**src/rtl/lcd_pkg.sv**
```systemverilog
// Shared constants, default timing and FSM state type for the LCD write scheduler.
package lcd_pkg;

  localparam int unsigned LCD_COLS    = 16;
  localparam int unsigned LCD_TEXT_W  = 128;
  localparam int unsigned LCD_MAX_LEN = 16;
  localparam int unsigned LCD_LEN_W   = 8;
  localparam int unsigned LCD_CNT_W   = 24;

  // 22 ms power-up blackout and per-slot hold at 50 MHz
  localparam int unsigned INIT_CYCLES_DEF = 1_100_000;
  localparam int unsigned SLOT_CYCLES_DEF = 2_100;

  typedef enum logic [1:0] {
    StInit,
    StIdle,
    StHold
  } lcd_state_e;

  function automatic logic [LCD_LEN_W-1:0] clamp_len(input logic [LCD_LEN_W-1:0] len);
    return (len > LCD_LEN_W'(LCD_MAX_LEN)) ? LCD_LEN_W'(LCD_MAX_LEN) : len;
  endfunction

endpackage

```
**src/rtl/lcd_req_arbiter.sv**
```systemverilog
// Requester winner select: round-robin with last-winner pointer, or fixed priority
// (lowest index wins, no state) when LCD_SCHED_FIXED_PRIO_EN is defined.
module lcd_req_arbiter
  import lcd_pkg::*;
#(
  parameter int unsigned NUM_REQ = 3,
  parameter int unsigned IdxW    = 2
) (
`ifndef LCD_SCHED_FIXED_PRIO_EN
  input  logic               clk,
  input  logic               rst_n,
  input  logic               advance_i,
`endif
  input  logic [NUM_REQ-1:0] req_i,
  output logic               valid_o,
  output logic [IdxW-1:0]    winner_o
);

`ifdef LCD_SCHED_FIXED_PRIO_EN

  always_comb begin
    valid_o  = 1'b0;
    winner_o = '0;
    for (int i = NUM_REQ - 1; i >= 0; i--) begin
      if (req_i[i]) begin
        valid_o  = 1'b1;
        winner_o = IdxW'(i);
      end
    end
  end

`else

  logic [IdxW-1:0] ptr_q, ptr_d;
  int unsigned     cand;
  logic [IdxW-1:0] cand_idx;

  // Search begins one past the last winner; the last winner itself has lowest priority.
  always_comb begin
    valid_o  = 1'b0;
    winner_o = '0;
    cand     = 0;
    cand_idx = '0;
    for (int unsigned off = 1; off <= NUM_REQ; off++) begin
      cand     = (32'(ptr_q) + off) % NUM_REQ;
      cand_idx = IdxW'(cand);
      if (!valid_o && req_i[cand_idx]) begin
        valid_o  = 1'b1;
        winner_o = cand_idx;
      end
    end
  end

  assign ptr_d = advance_i ? winner_o : ptr_q;

  always_ff @(posedge clk or negedge rst_n) begin
    if (!rst_n) begin
      ptr_q <= '0;
    end else begin
      ptr_q <= ptr_d;
    end
  end

`endif

endmodule

```
**src/rtl/lcd_write_scheduler.sv**
```systemverilog
// Arbitrates text writes from several requesters onto one slow character LCD controller,
// blanking during power-up init and holding per command slot. Macro: LCD_SCHED_FIXED_PRIO_EN.
module lcd_write_scheduler
  import lcd_pkg::*;
#(
  parameter int unsigned NUM_REQ     = 3,
  parameter int unsigned INIT_CYCLES = INIT_CYCLES_DEF,
  parameter int unsigned SLOT_CYCLES = SLOT_CYCLES_DEF
) (
  input  logic                    clk,
  input  logic                    rst_n,
  input  logic [NUM_REQ-1:0]      req_i,
  input  logic [NUM_REQ*5-1:0]    req_x_i,
  input  logic [NUM_REQ*2-1:0]    req_y_i,
  input  logic [NUM_REQ*128-1:0]  req_text_i,
  input  logic [NUM_REQ*8-1:0]    req_len_i,
  output logic [NUM_REQ-1:0]      gnt_o,
  output logic                    lcd_write_req_o,
  output logic [4:0]              lcd_x_pos_o,
  output logic [1:0]              lcd_y_pos_o,
  output logic [LCD_TEXT_W-1:0]   lcd_text_o,
  output logic [LCD_LEN_W-1:0]    lcd_text_len_o,
  output logic                    busy_o
);

  localparam int unsigned IdxW = (NUM_REQ > 1) ? $clog2(NUM_REQ) : 1;
  localparam int unsigned CntW = LCD_CNT_W;
  localparam logic [CntW-1:0] InitLast = CntW'(INIT_CYCLES - 1);

  lcd_state_e              state_q, state_d;
  logic [CntW-1:0]         cnt_q, cnt_d;
  logic [NUM_REQ-1:0]      gnt_q, gnt_d;
  logic                    wr_q, wr_d;
  logic [4:0]              x_q, x_d;
  logic [1:0]              y_q, y_d;
  logic [LCD_TEXT_W-1:0]   text_q, text_d;
  logic [LCD_LEN_W-1:0]    len_q, len_d;

  logic                    win_valid;
  logic [IdxW-1:0]         win_idx;
  logic [LCD_LEN_W-1:0]    win_len;
  logic [CntW-1:0]         hold_cycles;

`ifndef LCD_SCHED_FIXED_PRIO_EN
  logic advance;
  assign advance = (state_q == StIdle) && win_valid;
`endif

  lcd_req_arbiter #(
    .NUM_REQ (NUM_REQ),
    .IdxW    (IdxW)
  ) u_arbiter (
`ifndef LCD_SCHED_FIXED_PRIO_EN
    .clk       (clk),
    .rst_n     (rst_n),
    .advance_i (advance),
`endif
    .req_i     (req_i),
    .valid_o   (win_valid),
    .winner_o  (win_idx)
  );

  assign win_len     = clamp_len(req_len_i[32'(win_idx)*8 +: 8]);
  // One address-set slot plus one slot per character
  assign hold_cycles = CntW'((32'(win_len) + 32'd1) * SLOT_CYCLES);

  always_comb begin
    state_d = state_q;
    cnt_d   = cnt_q;
    gnt_d   = '0;
    wr_d    = 1'b0;
    x_d     = x_q;
    y_d     = y_q;
    text_d  = text_q;
    len_d   = len_q;
    unique case (state_q)
      StInit: begin
        if (cnt_q >= InitLast) begin
          state_d = StIdle;
          cnt_d   = '0;
        end else begin
          cnt_d = cnt_q + 1'b1;
        end
      end
      StIdle: begin
        if (win_valid) begin
          gnt_d[win_idx] = 1'b1;
          // Zero-length grants only consume the request; outputs keep their last values
          if (win_len != '0) begin
            wr_d    = 1'b1;
            x_d     = req_x_i[32'(win_idx)*5 +: 5];
            y_d     = req_y_i[32'(win_idx)*2 +: 2];
            text_d  = req_text_i[32'(win_idx)*128 +: 128];
            len_d   = win_len;
            state_d = StHold;
            cnt_d   = hold_cycles;
          end
        end
      end
      StHold: begin
        if (cnt_q <= CntW'(1)) begin
          state_d = StIdle;
          cnt_d   = '0;
        end else begin
          cnt_d = cnt_q - 1'b1;
        end
      end
      default: begin
        state_d = StInit;
        cnt_d   = '0;
      end
    endcase
  end

  always_ff @(posedge clk or negedge rst_n) begin
    if (!rst_n) begin
      state_q <= StInit;
      cnt_q   <= '0;
      gnt_q   <= '0;
      wr_q    <= 1'b0;
      x_q     <= '0;
      y_q     <= '0;
      text_q  <= '0;
      len_q   <= '0;
    end else begin
      state_q <= state_d;
      cnt_q   <= cnt_d;
      gnt_q   <= gnt_d;
      wr_q    <= wr_d;
      x_q     <= x_d;
      y_q     <= y_d;
      text_q  <= text_d;
      len_q   <= len_d;
    end
  end

  assign gnt_o           = gnt_q;
  assign lcd_write_req_o = wr_q;
  assign lcd_x_pos_o     = x_q;
  assign lcd_y_pos_o     = y_q;
  assign lcd_text_o      = text_q;
  assign lcd_text_len_o  = len_q;
  assign busy_o          = (state_q != StIdle);

endmodule

```
**config.mk**
```make
export PLATFORM = asap7
export DESIGN_NAME = lcd_write_scheduler
export DESIGN_NICKNAME = d
export VERILOG_FILES = /design/src/rtl/lcd_pkg.sv /design/src/rtl/lcd_req_arbiter.sv /design/src/rtl/lcd_write_scheduler.sv
export SDC_FILE = /design/constraint.sdc
export NUM_CORES = 1
export LEC_CHECK = 0
export ABC_CLOCK_PERIOD_IN_PS = 931
export BUFFER_PORTS_ARGS = -buffer_cell BUFx2_ASAP7_75t_R
export CAP_MARGIN = 10
export CORE_ASPECT_RATIO = 1.1
export CORE_MARGIN = 3
export CORE_UTILIZATION = 43
export CORNER = TC
export CTS_CLUSTER_DIAMETER = 40
export CTS_CLUSTER_SIZE = 8
export DETAILED_ROUTE_END_ITERATION = 12
export PLACE_DENSITY_LB_ADDON = 0.05
export SYNTH_ARGS = -nofsm -noshare
export SYNTH_HDL_FRONTEND = slang
export SYNTH_HIERARCHICAL = 1
export SYNTH_MINIMUM_KEEP_SIZE = 0
export SYNTH_SLANG_ARGS = --single-unit
```
**constraint.sdc**
```tcl
# times in ps, capacitances in fF
create_clock -name clk -period 931 [get_ports clk]
set_clock_uncertainty 10 [all_clocks]
set_input_delay 186.2 -clock clk [delete_from_list [all_inputs] [get_ports clk]]
set_output_delay 186.2 -clock clk [all_outputs]
set_load 2 [all_outputs]
```
==> summary.json, run 1 <==
{
  "floorplan": {
    "chipWidth_um": 24.8,
    "die_y_extent_um": 26.7,
    "rows": 75,
    "core_area_sq_um": 379,
    "die-area_sq_um": 662,
    "initial_utilization_pct": 44.1,
    "boundaryPins": 582
  },
  "setup_path": {
    "cp_max_fo": 140,
    "crit_arrival_ps": 836,
    "end_kind": "flip-flop",
    "worstSetupStartpointType": "input pin",
    "critical_path_class": "input pin to flip-flop",
    "critPathRequiredTime_ps": 984
  },
  "timing": {
    "timing.final.crit_share_pct": 84.1,
    "timing_worst_slew_pin_value_ps": 347,
    "final_max_slew_viol_count": 34,
    "post_layout_min_period_ps": 783,
    "number_of_hold_slack_violations_in_the_final_timing_report": 0,
    "slew-limit-headroom_pct": -8.53,
    "max_freq_ghz": 1.28,
    "finalSetupViolCount": 0,
    "setup_repair_after_global_routing_missed_its_margin": "false",
    "finalSetupTns_ps": 0
  },
  "placed_design": {
    "place.port_buffers": 578,
    "place_hpwl_mm": 5.63,
    "gp_routability_congestion": 0.600,
    "post_dp_cell_area_sq_um": 214
  },
  "synth": {
    "ys.flop_type": "DFFASRHQNx1",
    "synth_area_leader_cell": "DFFASRHQNx1",
    "synth.top_cells.by_count": "AO21x1, INVx1, DFFASRHQNx1",
    "ys_async_sr_fraction_pct": 100,
    "netlist.area_leader.share_pct": 39.0,
    "syn-cell-area_sq_um": 167,
    "synth-seq-area-share_pct": 39.0,
    "syn-instance-count": 1285,
    "synth_seq_cells": 172,
    "netlist_cell_types": 38,
    "postSynthAreaPerCell_sq_um": 0.130,
    "ys_top_cells_by_area": "DFFASRHQNx1, AO221x1, OA21x2",
    "synth-warning-count": 33,
    "post-synth-top-count-cell": "AO21x1"
  },
  "min_path": {
    "min-delay-path-class": "flip-flop to flip-flop"
  },
  "clock_tree": {
    "tritoncts": "built",
    "cts_setup_buffers": 0,
    "htree_levels": 4,
    "ctsLongestPathBuffers": 2,
    "postCtsResizedCells": 0,
    "cts_root_buf": "BUFx4",
    "cts_buffers": 17,
    "cts_num_sinks": 172,
    "worstSkewPairLatency_ps": 87,
    "cts_hold_repair.buffers": 0,
    "cts.clk_slew.worst_paths_ps": 16
  },
  "final_layout": {
    "seqCellArea_sq_um": 65.2,
    "nFillCells": 2225,
    "final_design_area_no_fill_sq_um": 219,
    "design.final.nets": 2380,
    "area_occupied_by_multi_input_gates_sq_um": 85.4,
    "insertedDiodeCount": 0,
    "syn_to_final_growth_pct": 30.9,
    "layout-drive-gt1-share_pct": 50.3
  },
  "route": {
    "m2_length_mm": 1.97,
    "detail_route.wirelength_mm": 6.92,
    "route.m4.wl_mm": 1.38,
    "remaining_drc_errors": 0,
    "drt-initial-drc-count": 553,
    "m3_length_mm": 2.48,
    "viasPerCell": 7.49,
    "final_antenna_net_count": 0,
    "detail_route.wl_per_cell_um": 3.28,
    "drtPass1Iterations": 4,
    "vias": 15800
  },
  "global_routing": {
    "grt.total_usage_pct": 11.9,
    "grt_overflow": 0,
    "grt_start_max_net_pins": 141,
    "grt_pass1_wl_mm": 9.48,
    "grt_pass1_vias": 14400
  },
  "power": {
    "irDropWorstVdd_v": 0.00188,
    "p_total_w": 0.00149,
    "leakagePower_nw": 159,
    "power.density_nw_per_um2": 6820
  },
  "outcome": {
    "failed_checks": "slew limit",
    "status": "complete, but fails checks"
  },
  "job": {
    "max-cap-violations": 0
  }
}
==> final cells by class <==
cell class	instances	share of cell area (%)
multi-input combinational	812	39.0
sequential	172	29.8
timing repair buffer	591	19.9
inverter	177	3.61
tie	175	3.49
clock buffer	24	2.00
tap	150	2.00
clock inverter	8	0.306
==> final timing paths <==
kind	end	start	slack, ps	cells past startpoint
min in group asynchronous	cnt_q[19]	rst_n	98	1
setup / recovery	lcd_text_o[71]	req_i[1]	148	12
hold / removal	cnt_q[23]	cnt_q[23]	49	1
hold reg to reg	cnt_q[23]	cnt_q[23]	49	1
max in group asynchronous	lcd_text_o[116]	rst_n	637	2
setup reg to reg	lcd_text_o[71]	u_arbiter/ptr_q[1]	176	12
==> layer usage <==
layer / global-route usage [%] / share of wire [%]
M6: 0 / 0
M3: 17.9 / 36
M4: 10.7 / 20
M7: 0 / 0
M5: 11.0 / 16
M2: 21.3 / 29
==> per-stage QoR <==
step                hold WS [ps]  setup WS, ps  instances  util [%]
finish                      49.1           148       2109      57.7
global route                50.7           157       2109      57.7
CTS                         49.0           224       2109      57.7
detailed placement          48.2           135       2077      56.4
global placement            49.3           144       2077      56.4
floorplan                   45.2           325       1457         -
==> critical path: stages <==
cell	delay, ps
BUFx2	23
AOI21x1	15
OA211x2	80
INVx4	53
AND2x2	50
AO22x1	63
OR4x1	48
OA21x2	38
NAND2x1	30
BUFx6f	46
AO221x1	64
OA21x2	24
==> cell usage in the layout (no fill, tap or decap), drive strengths merged, types with 4 or more instances in the layout <==
cell,instances
OA211,12
AOI22,9
OR4,9
OA22,4
AND4,9
NAND2,15
AO32,5
TIEHI,172
AND5,4
NOR2,14
AO221,141
XNOR2,7
AND2,161
AO21,179
DFFASRHQN,172
OAI21,7
AO22,7
AND3,26
OR2,11
AOI21,12
INV,185
OA21,157
OR3,11
BUF,615
==> state kept, by name, summed over array words and instances (netlist names) <==
| register | flops |
|---|---|
| lcd_write_req_o | 1 |
| cnt_q | 24 |
| lcd_text_len_o | 5 |
| state_q | 2 |
| u_arbiter/ptr_q | 2 |
| gnt_o | 3 |
| lcd_y_pos_o | 2 |
| lcd_text_o | 128 |
| lcd_x_pos_o | 5 |
==> logic make-up (layout without fill, tap and decap cells) <==
logic type               after synthesis  count (layout)  share of synthesized area, %
XOR/XNOR                               8               8                         0.766
AND/OR/NAND/NOR                      265             265                          14.3
flip-flops                           172             172                          39.0
buffers and inverters                298             800                          9.96
other                                  3             175                        0.0784
AO/OA/AOI/OAI                        538             538                          35.9
adder cells (fa/ha/maj)                1               1                        0.0784
==> power by group <==
part / internal (W) / total, W / switching, W
combinational: 0.000426 / 0.000879 / 0.000453
sequential: 0.000380 / 0.000433 / 0.0000533
clock: 0.0000990 / 0.000182 / 0.0000832
Power figures use the tool's default switching activity.
==> inputs of run 2 (changes only) <==
ABC_CLOCK_PERIOD_IN_PS = 810   (was 931)
clock period = 810 ps   (was 931 ps; I/O delays follow)
==> summary.json, run 2 (same netlist as run 1, synthesis figures left out) <==
{
  "placed_design": {
    "place_inst": {"value": 2079, "change": "was 2077"},
    "place_hpwl": {"value": 5.65, "unit": "mm", "change": "was 5.63 mm"},
    "place.port_buffers": {"value": 578, "change": "unchanged"},
    "gp_routability_congestion": {"value": 0.602, "change": "was 0.600"},
    "post_dp_cell_area": {"value": 214, "unit": "sq um", "change": "about the same"},
    "dp_worst_setup_slack": {"value": 64.2, "unit": "ps", "change": "was 135 ps"}
  },
  "floorplan": {
    "chipWidth": {"value": 24.8, "unit": "um", "change": "unchanged"},
    "core_area": {"value": 379, "unit": "sq um", "change": "unchanged"},
    "initial_utilization": {"value": 44.1, "unit": "%", "change": "unchanged"},
    "die-area": {"value": 662, "unit": "sq um", "change": "unchanged"},
    "boundaryPins": {"value": 582, "change": "unchanged"},
    "rows": {"value": 75, "change": "unchanged"},
    "die_y_extent": {"value": 26.7, "unit": "um", "change": "unchanged"}
  },
  "clock_tree": {
    "ctsLongestPathBuffers": {"value": 2, "change": "unchanged"},
    "htree_levels": {"value": 4, "change": "unchanged"},
    "cts_root_buf": {"value": "BUFx4", "change": "unchanged"},
    "postCtsResizedCells": {"value": 0, "change": "unchanged"},
    "tritoncts": {"value": "built", "change": "unchanged"},
    "cts_setup_buffers": {"value": 0, "change": "unchanged"},
    "cts_num_sinks": {"value": 172, "change": "unchanged"},
    "cts.clk_slew.worst_paths": {"value": 17, "unit": "ps", "change": "was 16 ps"},
    "worstSkewPairLatency": {"value": 89, "unit": "ps", "change": "was 87 ps"},
    "cts_hold_repair.buffers": {"value": 0, "change": "unchanged"},
    "cts_buffers": {"value": 17, "change": "unchanged"}
  },
  "global_routing": {
    "grt_pass1_vias": {"value": 14400, "change": "about the same"},
    "grt_start_max_net_pins": {"value": 141, "change": "unchanged"},
    "grt.total_usage": {"value": 11.9, "unit": "%", "change": "about the same"},
    "grt_overflow": {"value": 0, "change": "unchanged"},
    "grt_pass1_wl": {"value": 9.45, "unit": "mm", "change": "was 9.48 mm"}
  },
  "outcome": {
    "status": {"value": "completed", "change": "was complete, but fails checks"}
  },
  "setup_path": {
    "worstPathBufferInverterCount": {"value": 4, "change": "was 3"},
    "crit_arrival": {"value": 772, "unit": "ps", "change": "was 836 ps"},
    "worstSetupPathDepth": {"value": 13, "change": "was 12"},
    "cp_max_fo": {"value": 90, "change": "was 140"},
    "critical-path-top-delay-family": {"value": "compound AO/OA/AOI/OAI gates", "change": "unchanged"},
    "end_kind": {"value": "flip-flop", "change": "unchanged"},
    "rr_startpoint": {"value": "u_arbiter/ptr_q[1]", "change": "unchanged"},
    "reg2reg_depth": {"value": 13, "change": "was 12"},
    "critPathMaxStageDelay": {"value": 66, "unit": "ps", "change": "was 80 ps"},
    "cp_cell_sequence": {"value": "BUFx2 > AOI21x1 > OA211x2 > INVx4 > AND2x2 > AO22x1 > OR4x1 > OA21x2 > NAND2x1 > BUFx6f > BUFx24 > AO221x1 > OA21x2", "change": "was BUFx2 > AOI21x1 > OA211x2 > INVx4 > AND2x2 > AO22x1 > OR4x1 > OA21x2 > NAND2x1 > BUFx6f > AO221x1 > OA21x2"},
    "worstSetupStartpointType": {"value": "input pin", "change": "unchanged"},
    "rr_endpoint": {"value": "lcd_text_o[100]", "change": "was lcd_text_o[71]"},
    "critPathRequiredTime": {"value": 863, "unit": "ps", "change": "was 984 ps"},
    "ff2ff_setup_slack": {"value": 95, "unit": "ps", "change": "was 176 ps"},
    "critical_path_class": {"value": "input pin to flip-flop", "change": "unchanged"},
    "crit_path_frequent_cell": {"value": "OA21x2", "change": "unchanged"},
    "crit_slowest_cell": {"value": "OA211x2", "change": "unchanged"}
  },
  "min_path": {
    "hold_path_startpoint": {"value": "cnt_q[23]", "change": "unchanged"},
    "hold_depth": {"value": 1, "change": "unchanged"},
    "worst_hold_path.endpoint": {"value": "cnt_q[23]", "change": "unchanged"},
    "min-delay-path-class": {"value": "flip-flop to flip-flop", "change": "unchanged"}
  },
  "power": {
    "switching_power": {"value": 0.000683, "unit": "W", "change": "was 0.000590 W"},
    "share_seq_of_total_power": {"value": 28.8, "unit": "%", "change": "was 29.0%"},
    "internal_power_contribution": {"value": 0.00105, "unit": "W", "change": "was 0.000904 W"},
    "comb_power_share": {"value": 58.4, "unit": "%", "change": "was 58.8%"},
    "irDropWorstVdd": {"value": 0.00229, "unit": "V", "change": "was 0.00188 V"},
    "leakagePower": {"value": 161, "unit": "nW", "change": "was 159 nW"},
    "power.density": {"value": 7840, "unit": "nW/um^2", "change": "was 6820 nW/um^2"},
    "switching_share": {"value": 39.5, "unit": "%", "change": "about the same"},
    "clkPwrFrac": {"value": 12.8, "unit": "%", "change": "was 12.2%"},
    "p_total": {"value": 0.00173, "unit": "W", "change": "was 0.00149 W"}
  },
  "route": {
    "detail_route.wl_per_cell": {"value": 3.28, "unit": "um", "change": "about the same"},
    "detail_route.wirelength": {"value": 6.93, "unit": "mm", "change": "was 6.92 mm"},
    "final_antenna_net_count": {"value": 0, "change": "unchanged"},
    "remaining_drc_errors": {"value": 0, "change": "unchanged"},
    "drtPass1Iterations": {"value": 4, "change": "unchanged"},
    "drt-initial-drc-count": {"value": 527, "change": "was 553"},
    "viasPerCell": {"value": 7.43, "change": "was 7.49"},
    "vias": {"value": 15700, "change": "was 15800"}
  },
  "timing": {
    "timing_worst_slew_pin_value": {"value": 270, "unit": "ps", "change": "was 347 ps"},
    "finalSetupViolCount": {"value": 0, "change": "unchanged"},
    "post_layout_min_period_ps": 719,
    "slew-limit-headroom": {"value": 15.5, "unit": "%", "change": "was -8.53%"},
    "finalSetupTns": {"value": 0, "unit": "ps", "change": "unchanged"},
    "number_of_hold_slack_violations_in_the_final_timing_report": {"value": 0, "change": "unchanged"},
    "setup_repair_after_global_routing_missed_its_margin": {"value": "false", "change": "unchanged"},
    "max_freq_ghz": 1.39,
    "timing.final.crit_share_pct": 88.8,
    "final_max_slew_viol_count": {"value": 0, "change": "was 34"},
    "post-route-worst-setup-slack": {"value": 90.8, "unit": "ps", "change": "was 148 ps"}
  },
  "final_layout": {
    "design.final.nets": {"value": 2383, "change": "was 2380"},
    "instances_no_fill": {"value": 2112, "change": "was 2109"},
    "largest_reg_flops": {"value": 128, "change": "unchanged"},
    "layout.cells.most_common_list": {"value": "BUFx2, AO21x1, INVx1, DFFASRHQNx1, TIEHIx1", "change": "unchanged"},
    "insertedDiodeCount": {"value": 0, "change": "unchanged"},
    "layout_commonest_cell": {"value": "BUFx2", "change": "unchanged"},
    "layout-drive-gt1-share": {"value": 50.4, "unit": "%", "change": "was 50.3%"},
    "final_design_area_no_fill": {"value": 221, "unit": "sq um", "change": "was 219 sq um"},
    "syn_to_final_growth": {"value": 31.8, "unit": "%", "change": "was 30.9%"}
  },
  "job": {
    "max-cap-violations": {"value": 0, "change": "unchanged"}
  }
}
[run 2: layout make-up]
type                            count  area [sq um]
Multi-Input combinational cell    812          85.4
Tie cell                          175          7.65
Clock inverter                      9          1.28
Inverter                          177          7.90
Timing Repair Buffer              594          44.3
Fill cell                        2213           159
Clock buffer                       23          4.51
Tap cell                          150          4.37
Sequential cell                   172          65.2
[run 2: per-layer routing]
metal / vias to the layer above / wire, um / part of all wire [%] / global-route usage (%)
M1: 5684 / - / - / -
M2: 8308 / 2050 / 30 / 21.8
M3: 1298 / 2510 / 36 / 18.2
M4: 392 / 1300 / 19 / 9.95
M5: 0 / 1060 / 15 / 10.8
M6: 0 / 0 / 0 / 0
M7: - / 0 / 0 / 0
[run 2: how the worst max path moves through the flow]
stage / start / to / slack [ps]
after global routing: u_arbiter/ptr_q[1] / lcd_text_o[100] / 76
after global placement: req_i[1] / lcd_text_o[76] / 72
after detailed placement: req_i[1] / lcd_text_o[4] / 64
after CTS: u_arbiter/ptr_q[1] / lcd_text_o[4] / 153
final: req_i[1] / lcd_text_o[93] / 91
after floorplan: req_i[2] / lcd_text_o[70] / 228
[run 2: worst register-to-register path, stage by stage, from the launching register on]
cell	delay [ps]
DFFASRHQNx1	80
INVx4	18
NAND2x1	16
OA211x2	67
INVx4	59
AND2x2	52
AO22x1	56
OR4x1	46
OA21x2	38
NAND2x1	33
BUFx6f	41
BUFx24	62
AO221x1	99
OA21x2	23
[run 2: power by group through the flow]
stage | combinational [W] | sequential, W | clock, W
CTS | 0.00101 | 0.000498 | 0.000223
detailed placement | 0.00101 | 0.000502 | 0
global placement | 0.00101 | 0.000501 | 0
floorplan | 0.000784 | 0.000480 | 0
finish | 0.00101 | 0.000498 | 0.000221
global route | 0.00106 | 0.000504 | 0.000230
[run 2: per-stage QoR]
stage | utilization (%) | hold slack (ps)
after floorplan | - | 45.2
after global placement | 56.5 | 48.9
after detailed placement | 56.5 | 48.3
after CTS | 58.0 | 49.1
after global routing | 58.1 | 52.4
final | 58.1 | 50.0
==> inputs of run 3 (changes only) <==
ABC_CLOCK_PERIOD_IN_PS = 630   (was 810)
clock period = 630 ps   (was 810 ps; I/O delays follow)
==> summary.json, run 3 (same netlist as run 1, synthesis figures left out) <==
{
  "outcome": {
    "status": {"value": "complete, but fails checks", "change": "was completed"},
    "failed_checks": "slew limit"
  },
  "setup_path": {
    "crit_arrival": {"value": 672, "unit": "ps", "change": "was 772 ps"},
    "worstPathBufferInverterCount": {"value": 3, "change": "was 4"},
    "critPathRequiredTime": {"value": 688, "unit": "ps", "change": "was 863 ps"},
    "worstSetupStartpointType": {"value": "flip-flop", "change": "was input pin"},
    "critPathMaxStageDelay": {"value": 79, "unit": "ps", "change": "was 66 ps"},
    "worstSetupPathDepth": {"value": 12, "change": "was 13"},
    "reg2reg_depth": {"value": 12, "change": "was 13"},
    "cp_max_fo": {"value": 140, "change": "was 90"},
    "cp_cell_sequence": {"value": "INVx4 > NAND2x1 > OA211x2 > INVx4 > AND2x2 > AO22x1 > OR4x1 > OA21x2 > NAND2x1 > BUFx10 > AO221x1 > OA21x2", "change": "was BUFx2 > AOI21x1 > OA211x2 > INVx4 > AND2x2 > AO22x1 > OR4x1 > OA21x2 > NAND2x1 > BUFx6f > BUFx24 > AO221x1 > OA21x2"},
    "crit_slowest_cell": {"value": "DFFASRHQNx1", "change": "was OA211x2"},
    "critical_path_class": {"value": "flip-flop to flip-flop", "change": "was input pin to flip-flop"},
    "end_kind": {"value": "flip-flop", "change": "unchanged"},
    "critical-path-top-delay-family": {"value": "compound AO/OA/AOI/OAI gates", "change": "unchanged"}
  },
  "timing": {
    "timing.final.crit_share_pct": 97.4,
    "max_freq_ghz": 1.63,
    "post-route-worst-setup-slack": {"value": 16.3, "unit": "ps", "change": "was 90.8 ps"},
    "fin_hold_ws": {"value": 40.4, "unit": "ps", "change": "was 50.0 ps"},
    "finalSetupTns": {"value": 0, "unit": "ps", "change": "unchanged"},
    "setup_repair_after_global_routing_missed_its_margin": {"value": "false", "change": "unchanged"},
    "slew-limit-headroom": {"value": -3.18, "unit": "%", "change": "was 15.5%"},
    "number_of_hold_slack_violations_in_the_final_timing_report": {"value": 0, "change": "unchanged"},
    "finalSetupViolCount": {"value": 0, "change": "unchanged"},
    "timing_worst_slew_pin_value": {"value": 330, "unit": "ps", "change": "was 270 ps"},
    "final_max_slew_viol_count": {"value": 22, "change": "was 0"},
    "post_layout_min_period_ps": 614
  },
  "global_routing": {
    "grt_overflow": {"value": 0, "change": "unchanged"},
    "grt_pass1_wl": {"value": 9.50, "unit": "mm", "change": "was 9.45 mm"},
    "grt_pass1_vias": {"value": 14400, "change": "about the same"},
    "grt.total_usage": {"value": 12.0, "unit": "%", "change": "was 11.9%"},
    "grt_start_max_net_pins": {"value": 141, "change": "unchanged"}
  },
  "clock_tree": {
    "cts.clk_slew.worst_paths": {"value": 17, "unit": "ps", "change": "about the same"},
    "htree_levels": {"value": 4, "change": "unchanged"},
    "cts_setup_buffers": {"value": 0, "change": "unchanged"},
    "tritoncts": {"value": "built", "change": "unchanged"},
    "worstSkewPairLatency": {"value": 88, "unit": "ps", "change": "was 89 ps"},
    "cts_root_buf": {"value": "BUFx4", "change": "unchanged"},
    "postCtsResizedCells": {"value": 0, "change": "unchanged"},
    "cts_hold_repair.buffers": {"value": 0, "change": "unchanged"},
    "cts_num_sinks": {"value": 172, "change": "unchanged"},
    "ctsLongestPathBuffers": {"value": 2, "change": "unchanged"},
    "cts_buffers": {"value": 17, "change": "unchanged"}
  },
  "placed_design": {
    "gp_routability_congestion": {"value": 0.589, "change": "was 0.602"},
    "place_hpwl": {"value": 5.67, "unit": "mm", "change": "was 5.65 mm"},
    "dp_worst_setup_slack": {"value": 39.0, "unit": "ps", "change": "was 64.2 ps"},
    "place.port_buffers": {"value": 578, "change": "unchanged"}
  },
  "power": {
    "comb_power_share": {"value": 58.9, "unit": "%", "change": "was 58.4%"},
    "internal_power_contribution": {"value": 0.00134, "unit": "W", "change": "was 0.00105 W"},
    "switching_share": {"value": 39.6, "unit": "%", "change": "was 39.5%"},
    "p_total": {"value": 0.00222, "unit": "W", "change": "was 0.00173 W"},
    "share_seq_of_total_power": {"value": 28.9, "unit": "%", "change": "was 28.8%"},
    "irDropWorstVdd": {"value": 0.00283, "unit": "V", "change": "was 0.00229 V"},
    "leakagePower": {"value": 161, "unit": "nW", "change": "about the same"},
    "switching_power": {"value": 0.000877, "unit": "W", "change": "was 0.000683 W"},
    "power.density": {"value": 10100, "unit": "nW/um^2", "change": "was 7840 nW/um^2"},
    "clkPwrFrac": {"value": 12.2, "unit": "%", "change": "was 12.8%"}
  },
  "floorplan": {
    "die_y_extent": {"value": 26.7, "unit": "um", "change": "unchanged"},
    "boundaryPins": {"value": 582, "change": "unchanged"},
    "core_area": {"value": 379, "unit": "sq um", "change": "unchanged"},
    "rows": {"value": 75, "change": "unchanged"},
    "chipWidth": {"value": 24.8, "unit": "um", "change": "unchanged"},
    "die-area": {"value": 662, "unit": "sq um", "change": "unchanged"},
    "initial_utilization": {"value": 44.1, "unit": "%", "change": "unchanged"}
  },
  "route": {
    "vias": {"value": 15800, "change": "was 15700"},
    "drtPass1Iterations": {"value": 4, "change": "unchanged"},
    "remaining_drc_errors": {"value": 0, "change": "unchanged"},
    "final_antenna_net_count": {"value": 0, "change": "unchanged"},
    "detail_route.wirelength": {"value": 6.89, "unit": "mm", "change": "was 6.93 mm"},
    "drt-initial-drc-count": {"value": 660, "change": "was 527"},
    "detail_route.wl_per_cell": {"value": 3.25, "unit": "um", "change": "was 3.28 um"},
    "viasPerCell": {"value": 7.44, "change": "was 7.43"}
  },
  "job": {
    "max-cap-violations": {"value": 0, "change": "unchanged"}
  },
  "final_layout": {
    "design.final.nets": {"value": 2391, "change": "was 2383"},
    "layout_commonest_cell": {"value": "BUFx2", "change": "unchanged"},
    "insertedDiodeCount": {"value": 0, "change": "unchanged"},
    "layout.cells.most_common_list": {"value": "BUFx2, AO21x1, INVx1, DFFASRHQNx1, TIEHIx1", "change": "unchanged"},
    "final_core_utilization": {"value": 58.1, "unit": "%", "change": "about the same"},
    "syn_to_final_growth": {"value": 31.7, "unit": "%", "change": "was 31.8%"},
    "layout-drive-gt1-share": {"value": 50.6, "unit": "%", "change": "was 50.4%"},
    "largest_reg_flops": {"value": 128, "change": "unchanged"}
  },
  "min_path": {
    "min-delay-path-class": {"value": "input pin to asynchronous set/reset pin", "change": "was flip-flop to flip-flop"}
  }
}
## run 3: final cells by class
type	count	area, sq um
inverters	177	7.90
tie cells	175	7.65
well taps	150	4.37
fillers	2188	159
repair buffers	602	44.6
clock buffers	22	4.10
multi-input cells	812	85.4
clock inverters	10	1.18
flip-flops and latches	172	65.2
## run 3: through the flow
stage	area [sq um]	instances
3_3_place_gp	215	2088
6_report	220	2120
4_1_cts	220	2120
3_5_place_dp	215	2088
5_1_grt	220	2120
2_1_floorplan	175	1457
## run 3: power groups by stage
stage | registers (W) | logic, W | clock network, W
2_1_floorplan | 0.000617 | 0.00101 | 0
3_3_place_gp | 0.000644 | 0.00130 | 0
3_5_place_dp | 0.000646 | 0.00131 | 0
4_1_cts | 0.000639 | 0.00131 | 0.000274
5_1_grt | 0.000648 | 0.00137 | 0.000285
6_report | 0.000640 | 0.00131 | 0.000271
## run 3: final timing paths
kind | from | endpoint | slack [ps]
worst max register to register | u_arbiter/ptr_q[1] | lcd_text_o[94] | 16
worst max-delay path | u_arbiter/ptr_q[1] | lcd_text_o[94] | 16
worst min-delay path | rst_n | state_q[0] | 40
max in group asynchronous | rst_n | lcd_text_o[14] | 396
worst min register to register | cnt_q[23] | cnt_q[23] | 50
min in group clk | cnt_q[23] | cnt_q[23] | 50
## run 3: metal layers
| metal | vias to the layer above | global-route usage, % | wire (um) |
|---|---|---|---|
| M2 | 8243 | 21.3 | 1990 |
| M1 | 5700 | - | - |
| M4 | 389 | 10.8 | 1380 |
| M3 | 1435 | 17.8 | 2430 |
| M5 | 2 | 11.1 | 1100 |
| M7 | - | 0 | 0 |
| M6 | 0 | 0 | 0 |
